--- config.mk ---
export PLATFORM = ihp-sg13g2
export DESIGN_NAME = zoom_frame_scheduler_flat
export DESIGN_NICKNAME = d
export VERILOG_FILES = /design/src/rtl/zoom_frame_scheduler_if.sv /design/src/rtl/zoom_frame_scheduler.sv /design/src/flat_wrapper.sv
export SDC_FILE = /design/constraint.sdc
export NUM_CORES = 1
export LEC_CHECK = 0
export ABC_AREA = 1
export BUFFER_PORTS_ARGS = -buffer_cell sg13g2_buf_2
export CORE_MARGIN = 20
export CORE_UTILIZATION = 60
export CTS_CLUSTER_DIAMETER = 80
export DETAILED_ROUTE_END_ITERATION = 16
export GPL_TIMING_DRIVEN = 0
export HOLD_SLACK_MARGIN = 0.08
export PLACE_DENSITY = 0.86
export SYNTH_ARGS = -nofsm -noshare
export SYNTH_HDL_FRONTEND = slang
export SYNTH_SLANG_ARGS = --single-unit
--- constraint.sdc ---
create_clock -name CLK -period 4.1 [get_ports CLK]
set_input_delay 0.615 -clock CLK [delete_from_list [all_inputs] [get_ports CLK]]
set_output_delay 0.615 -clock CLK [all_outputs]
set_load 0.02 [all_outputs]
--- src/rtl/zoom_frame_scheduler_if.sv ---
// Control, command and status bundle between the zoom scheduler and its neighbours.
// The master side is the scheduler; the slave side is the selection logic / scaling engine.
interface zoom_frame_scheduler_if;
    logic        START;
    logic        ABORT;
    logic [1:0]  ALGORITHM;
    logic [1:0]  SHIFT_FACTOR;
    logic        CMD_VALID;
    logic        CMD_READY;
    logic [7:0]  CMD_SRC_X;
    logic [6:0]  CMD_SRC_Y;
    logic [18:0] CMD_DST_ADDR;
    logic        CMD_LAST;
    logic        ENGINE_BUSY;
    logic [10:0] OUT_WIDTH;
    logic [9:0]  OUT_HEIGHT;
    logic        BUSY;
    logic        DONE;
    logic        ERROR;

    modport master (
        input  START, ABORT, ALGORITHM, SHIFT_FACTOR, CMD_READY, ENGINE_BUSY,
        output CMD_VALID, CMD_SRC_X, CMD_SRC_Y, CMD_DST_ADDR, CMD_LAST,
               OUT_WIDTH, OUT_HEIGHT, BUSY, DONE, ERROR
    );

    modport slave (
        output START, ABORT, ALGORITHM, SHIFT_FACTOR, CMD_READY, ENGINE_BUSY,
        input  CMD_VALID, CMD_SRC_X, CMD_SRC_Y, CMD_DST_ADDR, CMD_LAST,
               OUT_WIDTH, OUT_HEIGHT, BUSY, DONE, ERROR
    );
endinterface

--- src/rtl/zoom_frame_scheduler.sv ---
// Walks the output raster of one zoom/decimation pass, one engine command per output pixel.
// First command 2 cycles after START, then 1/cycle; fields held while CMD_READY is low.
module zoom_frame_scheduler #(
    parameter int IMG_WIDTH_IN  = 160,
    parameter int IMG_HEIGHT_IN = 120,
    parameter int MAX_UP_SHIFT  = 2,
    parameter int MAX_DN_SHIFT  = 3
) (
    input  logic                    CLK,
    input  logic                    RESET_N,
    zoom_frame_scheduler_if.master  bus
);
    localparam logic [10:0] IN_W = 11'(IMG_WIDTH_IN);
    localparam logic [9:0]  IN_H = 10'(IMG_HEIGHT_IN);

    typedef enum logic [1:0] {S_IDLE, S_SETUP, S_RUN, S_DRAIN} state_t;

    state_t      state_q, state_d;
    logic        dn_q, dn_d;
    logic [1:0]  shift_q, shift_d;
    logic [10:0] out_w_q, out_w_d;
    logic [9:0]  out_h_q, out_h_d;
    logic [10:0] x_q, x_d;
    logic [9:0]  y_q, y_d;
    logic [18:0] addr_q, addr_d;
    logic [7:0]  src_x_q, src_x_d;
    logic [6:0]  src_y_q, src_y_d;
    logic        vld_q, vld_d;
    logic        last_q, last_d;
    logic        done_q, done_d;
    logic        error_q, error_d;

    logic        start_dn, start_legal, accept, x_wrap, load_cmd;
    logic [10:0] nx, w_use;
    logic [9:0]  ny, h_use;

    always_comb begin
        state_d  = state_q;
        dn_d     = dn_q;
        shift_d  = shift_q;
        out_w_d  = out_w_q;
        out_h_d  = out_h_q;
        x_d      = x_q;
        y_d      = y_q;
        addr_d   = addr_q;
        src_x_d  = src_x_q;
        src_y_d  = src_y_q;
        vld_d    = vld_q;
        last_d   = last_q;
        done_d   = 1'b0;
        error_d  = 1'b0;
        load_cmd = 1'b0;
        nx       = x_q;
        ny       = y_q;
        w_use    = out_w_q;
        h_use    = out_h_q;

        start_dn    = bus.ALGORITHM[1];
        start_legal = start_dn ? ({1'b0, bus.SHIFT_FACTOR} <= 3'(MAX_DN_SHIFT))
                               : ({1'b0, bus.SHIFT_FACTOR} <= 3'(MAX_UP_SHIFT));
        accept      = vld_q & bus.CMD_READY;
        x_wrap      = (x_q == out_w_q - 11'd1);

        case (state_q)
            S_IDLE: begin
                if (bus.START) begin
                    if (start_legal) begin
                        state_d = S_SETUP;
                        dn_d    = start_dn;
                        shift_d = bus.SHIFT_FACTOR;
                    end else begin
                        error_d = 1'b1;
                    end
                end
            end
            S_SETUP: begin
                out_w_d  = dn_q ? (IN_W >> shift_q) : (IN_W << shift_q);
                out_h_d  = dn_q ? (IN_H >> shift_q) : (IN_H << shift_q);
                w_use    = out_w_d;
                h_use    = out_h_d;
                nx       = 11'd0;
                ny       = 10'd0;
                addr_d   = 19'd0;
                load_cmd = 1'b1;
                vld_d    = 1'b1;
                state_d  = S_RUN;
            end
            S_RUN: begin
                if (accept) begin
                    if (last_q) begin
                        vld_d   = 1'b0;
                        last_d  = 1'b0;
                        state_d = S_DRAIN;
                    end else begin
                        // Raster walk by increment: address tracks y*W+x without a multiplier.
                        nx       = x_wrap ? 11'd0 : x_q + 11'd1;
                        ny       = x_wrap ? y_q + 10'd1 : y_q;
                        addr_d   = addr_q + 19'd1;
                        load_cmd = 1'b1;
                    end
                end
            end
            S_DRAIN: begin
                // DONE is raised while still in DRAIN so BUSY covers the DONE cycle.
                if (done_q)
                    state_d = S_IDLE;
                else if (!bus.ENGINE_BUSY)
                    done_d = 1'b1;
            end
            default: state_d = S_IDLE;
        endcase

        if (load_cmd) begin
            x_d     = nx;
            y_d     = ny;
            src_x_d = dn_q ? 8'(nx << shift_q) : 8'(nx >> shift_q);
            src_y_d = dn_q ? 7'(ny << shift_q) : 7'(ny >> shift_q);
            last_d  = (nx == w_use - 11'd1) && (ny == h_use - 10'd1);
        end

        if (bus.ABORT && (state_q != S_IDLE)) begin
            state_d = S_IDLE;
            vld_d   = 1'b0;
            last_d  = 1'b0;
            done_d  = 1'b0;
        end
    end

    always_ff @(posedge CLK or negedge RESET_N) begin
        if (!RESET_N) begin
            state_q <= S_IDLE;
            dn_q    <= 1'b0;
            shift_q <= 2'd0;
            out_w_q <= IN_W;
            out_h_q <= IN_H;
            x_q     <= 11'd0;
            y_q     <= 10'd0;
            addr_q  <= 19'd0;
            src_x_q <= 8'd0;
            src_y_q <= 7'd0;
            vld_q   <= 1'b0;
            last_q  <= 1'b0;
            done_q  <= 1'b0;
            error_q <= 1'b0;
        end else begin
            state_q <= state_d;
            dn_q    <= dn_d;
            shift_q <= shift_d;
            out_w_q <= out_w_d;
            out_h_q <= out_h_d;
            x_q     <= x_d;
            y_q     <= y_d;
            addr_q  <= addr_d;
            src_x_q <= src_x_d;
            src_y_q <= src_y_d;
            vld_q   <= vld_d;
            last_q  <= last_d;
            done_q  <= done_d;
            error_q <= error_d;
        end
    end

    assign bus.CMD_VALID    = vld_q;
    assign bus.CMD_SRC_X    = src_x_q;
    assign bus.CMD_SRC_Y    = src_y_q;
    assign bus.CMD_DST_ADDR = addr_q;
    assign bus.CMD_LAST     = last_q;
    assign bus.OUT_WIDTH    = out_w_q;
    assign bus.OUT_HEIGHT   = out_h_q;
    assign bus.BUSY         = (state_q != S_IDLE);
    assign bus.DONE         = done_q;
    assign bus.ERROR        = error_q;
endmodule

--- src/flat_wrapper.sv ---
// flat-port wrapper written by rule: the top's interface ports become plain ports
module zoom_frame_scheduler_flat 
#(
    parameter int IMG_WIDTH_IN  = 160,
    parameter int IMG_HEIGHT_IN = 120,
    parameter int MAX_UP_SHIFT  = 2,
    parameter int MAX_DN_SHIFT  = 3
)
  (CLK, RESET_N, bus_START, bus_ABORT, bus_ALGORITHM, bus_SHIFT_FACTOR, bus_CMD_READY, bus_ENGINE_BUSY, bus_CMD_VALID, bus_CMD_SRC_X, bus_CMD_SRC_Y, bus_CMD_DST_ADDR, bus_CMD_LAST, bus_OUT_WIDTH, bus_OUT_HEIGHT, bus_BUSY, bus_DONE, bus_ERROR);
  zoom_frame_scheduler_if bus_i ();
  input  logic CLK;
  input  logic RESET_N;
  input wire logic [$bits(bus_i.START)-1:0] bus_START;
  input wire logic [$bits(bus_i.ABORT)-1:0] bus_ABORT;
  input wire logic [$bits(bus_i.ALGORITHM)-1:0] bus_ALGORITHM;
  input wire logic [$bits(bus_i.SHIFT_FACTOR)-1:0] bus_SHIFT_FACTOR;
  input wire logic [$bits(bus_i.CMD_READY)-1:0] bus_CMD_READY;
  input wire logic [$bits(bus_i.ENGINE_BUSY)-1:0] bus_ENGINE_BUSY;
  output wire logic [$bits(bus_i.CMD_VALID)-1:0] bus_CMD_VALID;
  output wire logic [$bits(bus_i.CMD_SRC_X)-1:0] bus_CMD_SRC_X;
  output wire logic [$bits(bus_i.CMD_SRC_Y)-1:0] bus_CMD_SRC_Y;
  output wire logic [$bits(bus_i.CMD_DST_ADDR)-1:0] bus_CMD_DST_ADDR;
  output wire logic [$bits(bus_i.CMD_LAST)-1:0] bus_CMD_LAST;
  output wire logic [$bits(bus_i.OUT_WIDTH)-1:0] bus_OUT_WIDTH;
  output wire logic [$bits(bus_i.OUT_HEIGHT)-1:0] bus_OUT_HEIGHT;
  output wire logic [$bits(bus_i.BUSY)-1:0] bus_BUSY;
  output wire logic [$bits(bus_i.DONE)-1:0] bus_DONE;
  output wire logic [$bits(bus_i.ERROR)-1:0] bus_ERROR;
  assign bus_i.START = bus_START;
  assign bus_i.ABORT = bus_ABORT;
  assign bus_i.ALGORITHM = bus_ALGORITHM;
  assign bus_i.SHIFT_FACTOR = bus_SHIFT_FACTOR;
  assign bus_i.CMD_READY = bus_CMD_READY;
  assign bus_i.ENGINE_BUSY = bus_ENGINE_BUSY;
  assign bus_CMD_VALID = bus_i.CMD_VALID;
  assign bus_CMD_SRC_X = bus_i.CMD_SRC_X;
  assign bus_CMD_SRC_Y = bus_i.CMD_SRC_Y;
  assign bus_CMD_DST_ADDR = bus_i.CMD_DST_ADDR;
  assign bus_CMD_LAST = bus_i.CMD_LAST;
  assign bus_OUT_WIDTH = bus_i.OUT_WIDTH;
  assign bus_OUT_HEIGHT = bus_i.OUT_HEIGHT;
  assign bus_BUSY = bus_i.BUSY;
  assign bus_DONE = bus_i.DONE;
  assign bus_ERROR = bus_i.ERROR;
  zoom_frame_scheduler #(.IMG_WIDTH_IN(IMG_WIDTH_IN), .IMG_HEIGHT_IN(IMG_HEIGHT_IN), .MAX_UP_SHIFT(MAX_UP_SHIFT), .MAX_DN_SHIFT(MAX_DN_SHIFT)) u_core (.CLK(CLK), .RESET_N(RESET_N), .bus(bus_i));
endmodule
## Word-level counts from Yosys, hierarchy flattened

Cells that the tools add are included.

| storage, ports and cells | value |
|---|---|
| bits in read-only memories | 0 |
| flip-flop bits (word level) | 85 |
| bits in latches | 0 |
| memories | 0 |
| output and inout port bits | 60 |
| bits in writable memories | 0 |

| cells by class | value |
|---|---|
| mux-type cells | 43 |
| $mul | 0 |
| reductions and logical operators | 13 |
| add/sub/neg operators | 6 |
| shift operators | 8 |
| equality and inequality tests | 13 |
| magnitude comparators | 1 |
| bitwise gates (word level) | 1 |
| divide/modulo/power cells | 0 |

Operators with widths:

| kind | number |
|---|---|
| $mux W11 | 5 |
| $mux W10 | 5 |
| $mux W19 | 2 |
| $pmux W19 S2 | 1 |
| $eq A11 B11 Y1 | 2 |
| $pmux W11 S2 | 1 |
| $sub A11 B1 Y11 const B | 2 |
| $pmux W10 S2 | 1 |
| $add A19 B1 Y19 const B | 1 |
| $mux W1 | 17 |
| $mux W2 | 6 |
| $ne A3 B1 Y1 const B | 4 |
| $add A11 B1 Y11 const B | 1 |
| $shl A11 B2 Y8 | 1 |
| $shl A8 B2 Y11 const A | 1 |
| $shr A11 B2 Y8 | 1 |
| $shr A8 B2 Y11 const A | 1 |
| $add A10 B1 Y10 const B | 1 |
| $eq A10 B10 Y1 | 1 |
| $shl A10 B2 Y7 | 1 |
| $shl A7 B2 Y10 const A | 1 |
| $shr A10 B2 Y7 | 1 |
| $shr A7 B2 Y10 const A | 1 |
| $sub A10 B1 Y10 const B | 1 |
| 18 further kinds | 26 |

## Logic depth before layout (Yosys ltp)

Gate-level depths: netlist of run 1.

| logic depth | value |
|---|---|
| depth in word-level cells | 10 |
| mapped depth | 25 |

## Worst setup path after synthesis of run 1

Ideal clock, no wire load.

| path | value |
|---|---|
| kind | in2reg |
| from | in bus_CMD_READY |
| to | reg u_core.last_q (netlist: u_core.bus.CMD_LAST) |
| stages | 18 |
| path slack | 1.764 ns |
| data required time | 3.980 ns |
| data arrival time | 2.215 ns |
| path through | nand3_1 -> nor2_2 -> nand4_1 -> nor3_2 -> nand3_1 -> nor2b_1 -> nand2_1 -> xnor2_1 -> nor2_1 -> nor2_1 -> xnor2_1 -> nor2_1 -> nand2_1 -> nor2_1 -> nand2_1 -> nor2_2 -> nand2_2 -> nand2_2 |

| between the ends | value |
|---|---|
| word-level cells in the longest chain between the ends | 7 |

RTL lines:

| item | RTL line | source |
|---|---|---|
| start: declaration | flat_wrapper.sv:17 | `input wire logic [$bits(bus_i.CMD_READY)-1:0] bus_CMD_READY;` |
| $and A1 B1 Y1 * | zoom_frame_scheduler.sv:61 | `accept = vld_q & bus.CMD_READY;` |
| $mux W11 / $mux W10 (equally long branches) | zoom_frame_scheduler.sv:89 | `if (accept) begin` |
| $pmux W11 S2 / $pmux W10 S2 (equally long branches) | zoom_frame_scheduler.sv:64 | `case (state_q)` |
| $eq A11 B11 Y1 / $eq A10 B10 Y1 (equally long branches) | zoom_frame_scheduler.sv:118 | `last_d = (nx == w_use - 11'd1) && (ny == h_use - 10'd1);` |
| $logic_and A1 B1 Y1 | zoom_frame_scheduler.sv:118 |  |
| $mux W1 | zoom_frame_scheduler.sv:113 | `if (load_cmd) begin` |
| $mux W1 | zoom_frame_scheduler.sv:121 | `if (bus.ABORT && (state_q != S_IDLE)) begin` |
| end signal: assignment | zoom_frame_scheduler.sv:157 | `last_q <= last_d;` |
| end: declaration | zoom_frame_scheduler.sv:29 | `logic last_q, last_d;` |

Every way passes the cells marked *; elsewhere a longest branch is shown, timed or not.
A chain may end at the register's enable or synchronous reset.

## Worst setup path in the final report of run 1

Ends and elaborated chain as after synthesis.

==> results of run 1 <==
[flip-flops by register name (all words and copies together), names as in the netlist]
register                 count
u_core.bus.CMD_DST_ADDR     19
u_core.bus.CMD_LAST          1
u_core.bus.CMD_SRC_X         8
u_core.bus.CMD_SRC_Y         7
u_core.bus.CMD_VALID         1
u_core.bus.DONE              1
u_core.bus.ERROR             1
u_core.bus.OUT_HEIGHT       10
u_core.bus.OUT_WIDTH        11
u_core.dn_q                  1
u_core.shift_q               2
u_core.state_q               2
u_core.x_q                  11
u_core.y_q                  10
[metal layers]
| metal | share of wire [%] | track usage [%] | vias up |
|---|---|---|---|
| Metal1 | - | - | 2902 |
| Metal2 | 50 | 29.3 | 2745 |
| Metal3 | 41 | 16.3 | 349 |
| Metal4 | 8.5 | 0.885 | 9 |
| Metal5 | 0.20 | 0 | - |
[cells in the final DEF (no fill, tap or decap)]
cell type,count
xnor2_1,33
nand3b_1,5
nor3_2,3
nor3_1,6
nand2_1,185
dfrbpq_1,85
xor2_1,7
a21oi_1,40
nand2b_1,10
o21ai_1,39
a22oi_1,20
inv_1,119
a221oi_1,5
buf_4,3
nand3_1,74
nor2_1,84
inv_2,4
buf_2,73
nand4_1,15
nor4_1,1
and3_1,1
buf_1,54
a21o_1,4
nor2_2,10
nand2_2,17
nor2b_1,15
nand2b_2,1
and2_1,4
buf_8,19
[worst register-to-register path: cells and delay by family (launching register included)]
family / cells / stage delay [ns]
xor gates and xnor gates: 2 / 0.31
buffers and inverters: 3 / 0.40
DFF: 1 / 0.23
and+or+nand+nor: 15 / 1.57
[power breakdown]
group          switching [mW]  internal [mW]
Clock                   0.225          0.302
Combinational            1.09          0.615
Sequential             0.0913           1.40
Total                    1.41           2.32
[kinds of logic after synthesis]
group / after synthesis / share of synthesized area (%)
buffers and inverters: 139 / 8.65
DFF: 85 / 40.7
AOI/OAI and AO/OA: 108 / 10.3
and+or+nand+nor: 431 / 34.7
xor gates and xnor gates: 40 / 5.67
[final cells by class]
class | instances | area, um^2
Buffer | 27 | 269
Clock buffer | 17 | 392
Clock inverter | 11 | 59.9
Fill cell | 772 | 4650
Inverter | 112 | 617
Multi-Input combinational cell | 579 | 5190
Sequential cell | 85 | 4160
Timing Repair Buffer | 105 | 885
[final timing paths]
| path | endpoint | slack, ns | depth (start not counted) |
|---|---|---|---|
| max | u_core.bus.CMD_LAST$_DFFE_PN0P_ | 1.42 | 22 |
| min | u_core.bus.CMD_SRC_X[0]$_DFFE_PN0P_ | 0.30 | 2 |
| max reg2reg | u_core.bus.CMD_LAST$_DFFE_PN0P_ | 1.47 | 20 |
| min reg2reg | u_core.bus.CMD_SRC_X[0]$_DFFE_PN0P_ | 0.30 | 2 |
| max in group asynchronous | u_core.state_q[0]$_DFFE_PN0P_ | 2.75 | 5 |
| min in group asynchronous | u_core.y_q[2]$_DFFE_PN0P_ | 0.76 | 3 |
[through the flow]
step | hold WS (ns) | worst slack (ns) | cells | power [mW]
after floorplan | 0.291 | 1.76 | 803 | 2.63
after global placement | 0.281 | 1.28 | 871 | 3.04
after detailed placement | 0.287 | 1.12 | 908 | 3.16
after CTS | 0.303 | 1.46 | 936 | 3.70
after global routing | 0.323 | 1.26 | 936 | 3.92
final | 0.302 | 1.42 | 936 | 3.72
==> results.md, run 1 <==
* Outcome: complete, but fails checks
* Failing checks: max-fanout violations
* FP Rows at 33
* Final worst-path cycle share at 65.3%
* Area grow syn2layout at 13.1%
* Hold Crit Start: u_core.bus.CMD_SRC_X[0]$_DFFE_PN0P_
* CTS Buf Count at 17
* Total Die Area at 29100 um^2
* Tap Cells at 0
* Post-synthesis sequential area ratio at 40.7%
* Port bufs at 68
* Post-detailed-route count of antenna-violating nets at 0
* Mapped Nets at 813
* Clock Tree Root: buf_4
* Static leakage at 355 nW
* # H-tree levels at 4
* Clock sinks at 85
* N_diodes at 0
* Finished Core Util at 71.3%
* Starting Density at 63.1%
* Syn Inst Count at 803
* Final GP Congestion at 0.496
* Cell Area, Placed at 11100 um^2
* Top cells by count, synth: 185 x nand2_1, 108 x inv_1, 85 x dfrbpq_1, 84 x nor2_1, 74 x nand3_1
* Die height at 171 um
* Mapped cell area at 10200 um^2
* CTS Buffer Depth at 2
* Crit path launch type: primary input
* Fmax at 374 MHz
* DR vias/cell at 6.42
* Core area at 16200 um^2
* Vias in the first global route at 5649
* Remaining Overflow, GRT at 0
* Wl on Metal2 at 11900 um
* DRC viols at 0
* Data required time of the worst path at 4.32 ns
* Kind of critical path: in2reg
* Drt wl/cell at 25.4 um
* DR iter-0 viols at 523
* CP startpoint: bus_CMD_READY
* Max-fanout violation count at 1
* Synth area leader: dfrbpq_1
* All-Layer GR Usage at 11.2%
* # Post-CTS Setup Buffers at 0
* Share of cells above drive strength 1 at 13.9%
* CTS tree: done
* Arrival time worst endpoint at 2.90 ns
* Clk Latency, worst-skew pair at 0.34 ns
* Pin count of the biggest net entering global routing at 17
* Synth top area share at 40.7%
* Final setup skew at 0.00562 ns
* CTS resizes at 0
* # nets final at 937
* Synth cell types at 29
* Setup crit end kind: register
* Most used cell, CP: nand2_1
* RR Startpoint: u_core.bus.OUT_WIDTH[1]$_DFF_PN0_
* Crit Path Max Fanout at 8
* Final Setup Violations at 0
* Most common cell in the netlist: nand2_1
* Hold_buf cts at 0
* Vias at 6005
* Metal3 WL at 9790 um
* First-pass GRT wire length at 36900 um
* Final Hold Viols at 0
* Clock transition at path regs at 0.04 ns
* Peak VDD IR at 5.41 mV
* Buf+Inv Stages, Crit Path at 3
* Post-synthesis register bit count at 85
* Pwr Density at 322 nW/um^2
* Pre-antenna DRT Iters at 5
* Initial antenna violation count at 0
* I/O Pins at 70
* Ys Warns at 1
* Max_slew headroom at 86.3%
* Max Cap Viol at 0
* RSZ-0062 raised after global routing: false
* CP max stage delay at 0.29 ns
* Final wirelength at 23800 um
* Measured slew at the worst slew-check pin at 0.343 ns
* CP top delay family: simple AND/OR/NAND/NOR gates
* DR WL Metal4 at 2010 um
* Crit path cell chain: buf_2 > nand3_1 > a21oi_1 > nand2_1 > nor2_1 > nand2_1 > nor2_1 > nand2_1 > nor2_1 > nand3_1 > buf_4 > buf_1 > nand3_1 > nand2_1 > xnor2_1 > nor2_1 > nand2_1 > nor2_1 > nand2_1 > nor2_2 > nand2_2 > nand2_2
* Main flop type after synthesis: dfrbpq_1
* Final Max Tran Viols at 0
* Synth Area per Inst at 12.7 um^2
* Die Span X at 171 um
* Top cells by area, synth: dfrbpq_1 41%, nand2_1 13%, nand3_1 6.6%, nor2_1 6.0%, inv_1 5.7%
* Detail Placement HPWL at 19100 um
* TNS Setup at 0 ns
* Final instance area at 11600 um^2
* Critical Path Slowest Stage Cell: nand3_1
* Final Critical Period at 2.68 ns
* HP Class: reg2reg
Note: power is estimated with default switching activity, not from simulation.
==> run 2: changes to the inputs <==
- clock period: 4.1 -> 2.5 ns (I/O delays scaled with it)
==> run 2 against run 1 <==
- the run still ends with max-fanout violations unresolved
- critical path depth down 3
- global-route usage about the same
- final cell count up 3.5%
- sequential power up 64%
- power up 68%
- hold slack worse by 0.13 ns
- die area unchanged
- largest power group unchanged
- highest routed layer unchanged
==> results.md, run 2 (synthesis results as in run 1) <==
* Remaining Overflow, GRT at 0 (unchanged)
* Finished Core Util at 73.4% (was 71.3%)
* Fmax at 425 MHz
* Final setup skew at 0.00602 ns (was 0.00562 ns)
* # H-tree levels at 4 (unchanged)
* Pin count of the biggest net entering global routing at 17 (unchanged)
* Critical Path Slowest Stage Cell: dfrbpq_1 (was nand3_1)
* HP Class: in2reg (was reg2reg)
* Worst Hold Depth at 2 (unchanged)
* Data required time of the worst path at 2.72 ns (was 4.32 ns)
* Crit Path Max Fanout at 8 (unchanged)
* Max-fanout violation count at 1 (unchanged)
* RR Startpoint: u_core.state_q[1]$_DFFE_PN0P_ (was u_core.bus.OUT_WIDTH[1]$_DFF_PN0_)
* DRC viols at 0 (unchanged)
* Vias at 6126 (was 6005)
* Crit Reg-Reg Endpoint: u_core.bus.CMD_LAST$_DFFE_PN0P_ (unchanged)
* Clock sinks at 85 (unchanged)
* Most frequent cells in the layout: 177 x nand2_1, 119 x inv_1, 84 x dfrbpq_1 (was 185 x nand2_1, 119 x inv_1, 85 x dfrbpq_1)
* Clk Latency, worst-skew pair at 0.34 ns (about the same)
* Most common cell after layout, fill and taps aside: nand2_1 (unchanged)
* Peak VDD IR at 10.5 mV (was 5.41 mV)
* Clock Tree Root: buf_4 (unchanged)
* I/O Pins at 70 (unchanged)
* Core area at 16200 um^2 (unchanged)
* Placed insts at 908 (unchanged)
* Fin cells at 969 (was 936)
* Total Power Consumption at 6.24 mW (was 3.72 mW)
* Final GP Congestion at 0.496 (unchanged)
* Min Hold Slack at 0.169 ns (was 0.302 ns)
* # nets final at 970 (was 937)
* Crit path cell chain: inv_1 > nand2_2 > buf_2 > buf_2 > nor2_1 > a22oi_1 > nand3_1 > nand2b_1 > nor2_2 > nand4_1 > xnor2_1 > xnor2_1 > nor2_1 > nand2_1 > nor2_1 > nand2_1 > nor2_2 > nand2_2 > nand2_2 (was buf_2 > nand3_1 > a21oi_1 > nand2_1 > nor2_1 > nand2_1 > nor2_1 > nand2_1 > nor2_1 > nand3_1 > buf_4 > buf_1 > nand3_1 > nand2_1 > xnor2_1 > nor2_1 > nand2_1 > nor2_1 > nand2_1 > nor2_2 > nand2_2 > nand2_2)
* Measured slew at the worst slew-check pin at 0.255 ns (was 0.343 ns)
* DR vias/cell at 6.32 (was 6.42)
* CTS tree: done (unchanged)
* DR WL Metal4 at 2160 um (was 2010 um)
* Fill count at 743 (was 772)
* Port bufs at 68 (unchanged)
* Pre-antenna DRT Iters at 5 (unchanged)
* Area grow syn2layout at 16.4% (was 13.1%)
* Seq pwr share at 39.2% (was 40.0%)
* Kind of critical path: reg2reg (was in2reg)
* CTS Buffer Depth at 2 (unchanged)
* Static leakage at 342 nW (was 355 nW)
* Hold Crit Start: bus_ENGINE_BUSY (was u_core.bus.CMD_SRC_X[0]$_DFFE_PN0P_)
* Clock transition at path regs at 0.04 ns (about the same)
* Setup slack, reg-to-reg at 0.15 ns (was 1.47 ns)
* Starting Density at 63.1% (unchanged)
* Post-detailed-route count of antenna-violating nets at 0 (unchanged)
* Arrival time worst endpoint at 2.57 ns (was 2.90 ns)
* Vias in the first global route at 5669 (was 5649)
* Max Cap Viol at 0 (unchanged)
* Drt wl/cell at 25.2 um (was 25.4 um)
* Flip-flop count of the largest register after layout at 19 (unchanged)
* P_sw at 2.37 mW (was 1.41 mW)
* Setup crit end kind: register (unchanged)
* DR iter-0 viols at 526 (was 523)
* Final Setup Violations at 0 (unchanged)
* Die height at 171 um (unchanged)
* Final worst-path cycle share at 94.1%
* Outcome: complete, but fails checks (unchanged)
* Final Hold Viols at 0 (unchanged)
* Worst r2r path cells at 19 (was 20)
* Final Max Tran Viols at 0 (unchanged)
* Min-Delay Endpoint: u_core.bus.DONE$_DFF_PN0_ (was u_core.bus.CMD_SRC_X[0]$_DFFE_PN0P_)
* Max_slew headroom at 89.8% (was 86.3%)
* Tap Cells at 0 (unchanged)
* Pwr Density at 524 nW/um^2 (was 322 nW/um^2)
* Power share of the combinational group at 46.9% (was 45.8%)
* Crit path launch type: register (was primary input)
* Wl on Metal2 at 12300 um (was 11900 um)
* Final Critical Period at 2.35 ns
* Metal3 WL at 9940 um (was 9790 um)
* FP Rows at 33 (unchanged)
* All-Layer GR Usage at 11.2% (about the same)
* Sw Share at 38.0% (was 37.8%)
* Final wirelength at 24400 um (was 23800 um)
* Initial antenna violation count at 0 (unchanged)
* RSZ-0062 raised after global routing: true (was false)
* N_diodes at 0 (unchanged)
* Pint at 3.87 mW (was 2.32 mW)
* Detail Placement HPWL at 19100 um (unchanged)
* CTS Buf Count at 17 (unchanged)
* Hold_buf cts at 0 (unchanged)
* Failing checks: max-fanout violations (unchanged)
* First-pass GRT wire length at 37000 um (was 36900 um)
* CP max stage delay at 0.21 ns (was 0.29 ns)
* Total Die Area at 29100 um^2 (unchanged)
* Die Span X at 171 um (unchanged)
* Share of cells above drive strength 1 at 16.1% (was 13.9%)
* Clock Power Share at 14.0% (was 14.2%)
==> run 2: layout make-up <==
class | instances | area, um^2 | share of cell area (%)
clock buffers | 17 | 392 | 3.29
multi-input cells | 579 | 5260 | 44.2
flip-flops and latches | 85 | 4170 | 35.0
clock inverters | 11 | 59.9 | 0.503
inverters | 112 | 617 | 5.18
plain buffers | 27 | 269 | 2.25
repair buffers | 138 | 1150 | 9.64
==> run 2: per-stage QoR <==
stage	setup WS (ns)	setup TNS, ns	area (um^2)
floorplan	0.404	0	10200
detailed placement	-0.244	-0.934	11100
global placement	-0.0832	-0.0832	10900
finish	0.148	0	11900
global route	-0.0224	-0.0511	11900
CTS	0.000121	0	11600
==> run 2: critical path: cells and delay by family, from the launching register on <==
kind | cells | cell delay [ns]
and+or+nand+nor | 13 | 1.28
DFF | 1 | 0.21
xor gates and xnor gates | 2 | 0.27
buffers and inverters | 3 | 0.31
AOI/OAI and AO/OA | 1 | 0.15
==> run 2: layer usage <==
metal | GRT usage, % | share of wire (%) | vias up
Metal1 | - | - | 2965
Metal2 | 29.4 | 50 | 2785
Metal3 | 16.3 | 41 | 364
Metal4 | 0.869 | 8.9 | 12
Metal5 | 0 | 0.13 | -
==> run 2: power by group through the flow <==
stage | clock, mW | sequential (mW) | combinational, mW
floorplan | 0 | 2.55 | 1.77
global placement | 0 | 2.45 | 2.54
detailed placement | 0 | 2.46 | 2.72
CTS | 0.871 | 2.44 | 2.78
global route | 0.919 | 2.47 | 3.18
finish | 0.871 | 2.45 | 2.92
==> run 2: repair_timing <==
action | in CTS | in global routing
pin swaps | 2 | 19
gates resized for setup | 1 | 21
endpoints found under the setup margin | 1 | 17
setup buffers | 3 | 30
==> run 2: worst max-delay path by stage <==
stage | end | startpoint
5_1_grt | u_core.bus.CMD_SRC_Y[3]$_DFFE_PN0P_ | u_core.bus.OUT_WIDTH[0]$_DFF_PN0_
3_5_place_dp | u_core.bus.CMD_LAST$_DFFE_PN0P_ | bus_CMD_READY
3_3_place_gp | u_core.bus.CMD_LAST$_DFFE_PN0P_ | bus_CMD_READY
4_1_cts | u_core.bus.CMD_LAST$_DFFE_PN0P_ | u_core.bus.OUT_WIDTH[1]$_DFF_PN0_
6_report | u_core.bus.CMD_LAST$_DFFE_PN0P_ | u_core.state_q[1]$_DFFE_PN0P_
2_1_floorplan | u_core.bus.CMD_LAST$_DFFE_PN0P_ | bus_CMD_READY
==> run 3: changes to the inputs <==
- CORE_UTILIZATION: 60 -> 50
- PLACE_DENSITY: 0.86 -> 0.74
==> run 3 against run 2 <==
- the flow still finishes with violations (max-fanout violations)
- die area rose by 15%
- global-route usage is 1.9 points lower
- first-iteration DRC count fell by 28%
- sequential share of layout area fell by 0.69 points
- power up 6.9%
- clock skew up 0.0023 ns
- register-to-register slack improved by 0.02 ns
- via count shrank 6.3%
- critical endpoint unchanged
- largest power group unchanged
==> results.md, run 3 (synthesis results as in run 1) <==
* Clock Tree Root: buf_8 (was buf_4)
* Clock transition at path regs at 0.03 ns (was 0.04 ns)
* I/O Pins at 70 (unchanged)
* Core area at 19900 um^2 (was 16200 um^2)
* Final Critical Period at 2.34 ns (was 2.35 ns)
* N_diodes at 0 (unchanged)
* Storage cell area at 4160 um^2 (was 4170 um^2)
* Detail Placement HPWL at 18800 um (was 19100 um)
* CTS Buffer Depth at 2 (unchanged)
* Fin cells at 954 (was 969)
* Min Hold Slack at 0.192 ns (was 0.169 ns)
* FP Rows at 37 (was 33)
* Failing checks: max-fanout violations (unchanged)
* CP max stage delay at 0.22 ns (was 0.21 ns)
* Seq pwr share at 36.7% (was 39.2%)
* Max_slew headroom at 88.0% (was 89.8%)
* # H-tree levels at 4 (unchanged)
* Total Power Consumption at 6.67 mW (was 6.24 mW)
* Total Die Area at 33500 um^2 (was 29100 um^2)
* Data required time of the worst path at 2.68 ns (was 2.72 ns)
* Arrival time worst endpoint at 2.51 ns (was 2.57 ns)
* Final Setup Violations at 0 (unchanged)
* DRC viols at 0 (unchanged)
* Static leakage at 547 nW (was 342 nW)
* Most frequent cells in the layout: 179 x nand2_1, 119 x inv_1, 85 x dfrbpq_1 (was 177 x nand2_1, 119 x inv_1, 84 x dfrbpq_1)
* Tap Cells at 0 (unchanged)
* Setup crit end kind: register (unchanged)
* Worst setup margin at 0.165 ns (was 0.148 ns)
* Outcome: complete, but fails checks (unchanged)
* Sw Share at 35.3% (was 38.0%)
* Fmax at 428 MHz (was 425 MHz)
* Crit path cell chain: nor2_2 > nand4_1 > buf_2 > nor3_2 > nand3_1 > buf_4 > nand2_2 > xnor2_1 > buf_1 > nor2b_2 > nand3_1 > nand2_1 > nand2_1 > nand2b_1 > nand2_1 > nor2_1 > nand2_1 > nor2_1 > nand2_1 > nor2_2 > nand2_2 > nand2_2 (was inv_1 > nand2_2 > buf_2 > buf_2 > nor2_1 > a22oi_1 > nand3_1 > nand2b_1 > nor2_2 > nand4_1 > xnor2_1 > xnor2_1 > nor2_1 > nand2_1 > nor2_1 > nand2_1 > nor2_2 > nand2_2 > nand2_2)
* Setup slack, reg-to-reg at 0.16 ns (was 0.15 ns)
* Fill count at 1125 (was 743)
* First-pass GRT wire length at 35700 um (was 37000 um)
* Area grow syn2layout at 18.7% (was 16.4%)
* Most used cell, CP: nand2_1
* Power share of the combinational group at 42.2% (was 46.9%)
* Area of the multi-input gates at 5250 um^2 (was 5260 um^2)
* Dpl ws at -0.250 ns (was -0.244 ns)
* Final worst-path cycle share at 93.4% (was 94.1%)
* Finished Core Util at 60.9% (was 73.4%)
* Kind of critical path: reg2reg (unchanged)
* Share of cells above drive strength 1 at 16.0% (was 16.1%)
* Final setup skew at 0.00836 ns (was 0.00602 ns)
* Max Cap Viol at 0 (unchanged)
* Max-fanout violation count at 1 (unchanged)
* Crit path launch type: register (unchanged)
* Flip-flop count of the largest register after layout at 19 (unchanged)
* Initial antenna violation count at 0 (unchanged)
* Die height at 183 um (was 171 um)
* Starting Density at 51.3% (was 63.1%)
* Critical Path Slowest Stage Cell: dfrbpq_1 (unchanged)
* Final Max Tran Viols at 0 (unchanged)
* CP startpoint: u_core.bus.OUT_WIDTH[1]$_DFF_PN0_ (was u_core.state_q[1]$_DFFE_PN0P_)
* Final wirelength at 23600 um (was 24400 um)
* Clock Power Share at 21.1% (was 14.0%)
* Hold Crit Start: bus_ENGINE_BUSY (unchanged)
* Pre-antenna DRT Iters at 5 (unchanged)
* Most common cell after layout, fill and taps aside: nand2_1 (unchanged)
* Vias at 5743 (was 6126)
* Drt wl/cell at 24.8 um (was 25.2 um)
* # nets final at 955 (was 970)
* DR iter-0 viols at 379 (was 526)
* Hold_buf cts at 0 (unchanged)
* Post-detailed-route count of antenna-violating nets at 0 (unchanged)
* Remaining Overflow, GRT at 0 (unchanged)
* Crit Path Max Fanout at 5 (was 8)
* Port bufs at 68 (unchanged)
* Final Hold Viols at 0 (unchanged)
* P_sw at 2.35 mW (was 2.37 mW)
* Pwr Density at 549 nW/um^2 (was 524 nW/um^2)
* All-Layer GR Usage at 9.35% (was 11.2%)
* Placed insts at 907 (was 908)
* Clk Latency, worst-skew pair at 0.30 ns (was 0.34 ns)
* Final GP Congestion at 0.495 (was 0.496)
* Cell Area, Placed at 11100 um^2 (about the same)
* CTS Buf Count at 17 (unchanged)
* Vias in the first global route at 5433 (was 5669)
* Pin count of the biggest net entering global routing at 17 (unchanged)
* CTS tree: done (unchanged)
* TNS Setup at 0 ns (unchanged)
* Peak VDD IR at 16.7 mV (was 10.5 mV)
* Pint at 4.32 mW (was 3.87 mW)
* RR Startpoint: u_core.bus.OUT_WIDTH[1]$_DFF_PN0_ (was u_core.state_q[1]$_DFFE_PN0P_)
* DR vias/cell at 6.02 (was 6.32)
* Clock sinks at 85 (unchanged)
* Die Span X at 183 um (was 171 um)
* Final instance area at 12100 um^2 (was 11900 um^2)
* HP Class: in2reg (unchanged)
* Measured slew at the worst slew-check pin at 0.300 ns (was 0.255 ns)
-- run 3: cell count changes in the layout (fill, tap and decap cells not counted), sizes merged --
cell,delta
buf,-15
-- run 3: final cells by class --
class | instances | share of cell area, %
plain buffers | 27 | 2.21
clock buffers | 17 | 6.17
multi-input cells | 579 | 43.2
repair buffers | 123 | 8.57
clock inverters | 11 | 0.493
flip-flops and latches | 85 | 34.3
inverters | 112 | 5.08
-- run 3: worst paths after layout --
path | endpoint | depth (start not counted)
max in group asynchronous | u_core.y_q[0]$_DFFE_PN0P_ | 4
min | u_core.bus.DONE$_DFF_PN0_ | 2
min in group asynchronous | u_core.y_q[9]$_DFFE_PN0P_ | 2
max | u_core.bus.CMD_LAST$_DFFE_PN0P_ | 22
min reg2reg | u_core.bus.CMD_SRC_Y[3]$_DFFE_PN0P_ | 2
max reg2reg | u_core.bus.CMD_LAST$_DFFE_PN0P_ | 22
-- run 3: metal layers --
| metal | up-vias | global-route usage (%) | wire length (um) |
|---|---|---|---|
| Metal5 | - | 0 | 0 |
| Metal4 | 0 | 0.269 | 1320 |
| Metal3 | 212 | 14.5 | 10200 |
| Metal2 | 2590 | 23.7 | 12100 |
| Metal1 | 2941 | - | - |
-- run 3: critical path: cells and delay by family, from the launching register on --
| kind | cells | cell delay (ns) |
|---|---|---|
| simple gates | 18 | 1.51 |
| buf+inv | 3 | 0.35 |
| flops | 1 | 0.22 |
| xor+xnor | 1 | 0.14 |
-- run 3: repair_timing --
action / CTS / global route
setup buffers: 3 / 16
resized for setup: 1 / 18
setup endpoints to repair: 2 / 17
pin swaps: 4 / 11
-- run 3: power by group through the flow --
stage	registers, mW	clock network [mW]	logic [mW]
2_1_floorplan	2.55	0	1.77
3_3_place_gp	2.46	0	2.59
3_5_place_dp	2.46	0	2.71
4_1_cts	2.45	1.43	2.76
5_1_grt	2.47	1.48	3.09
6_report	2.45	1.41	2.82
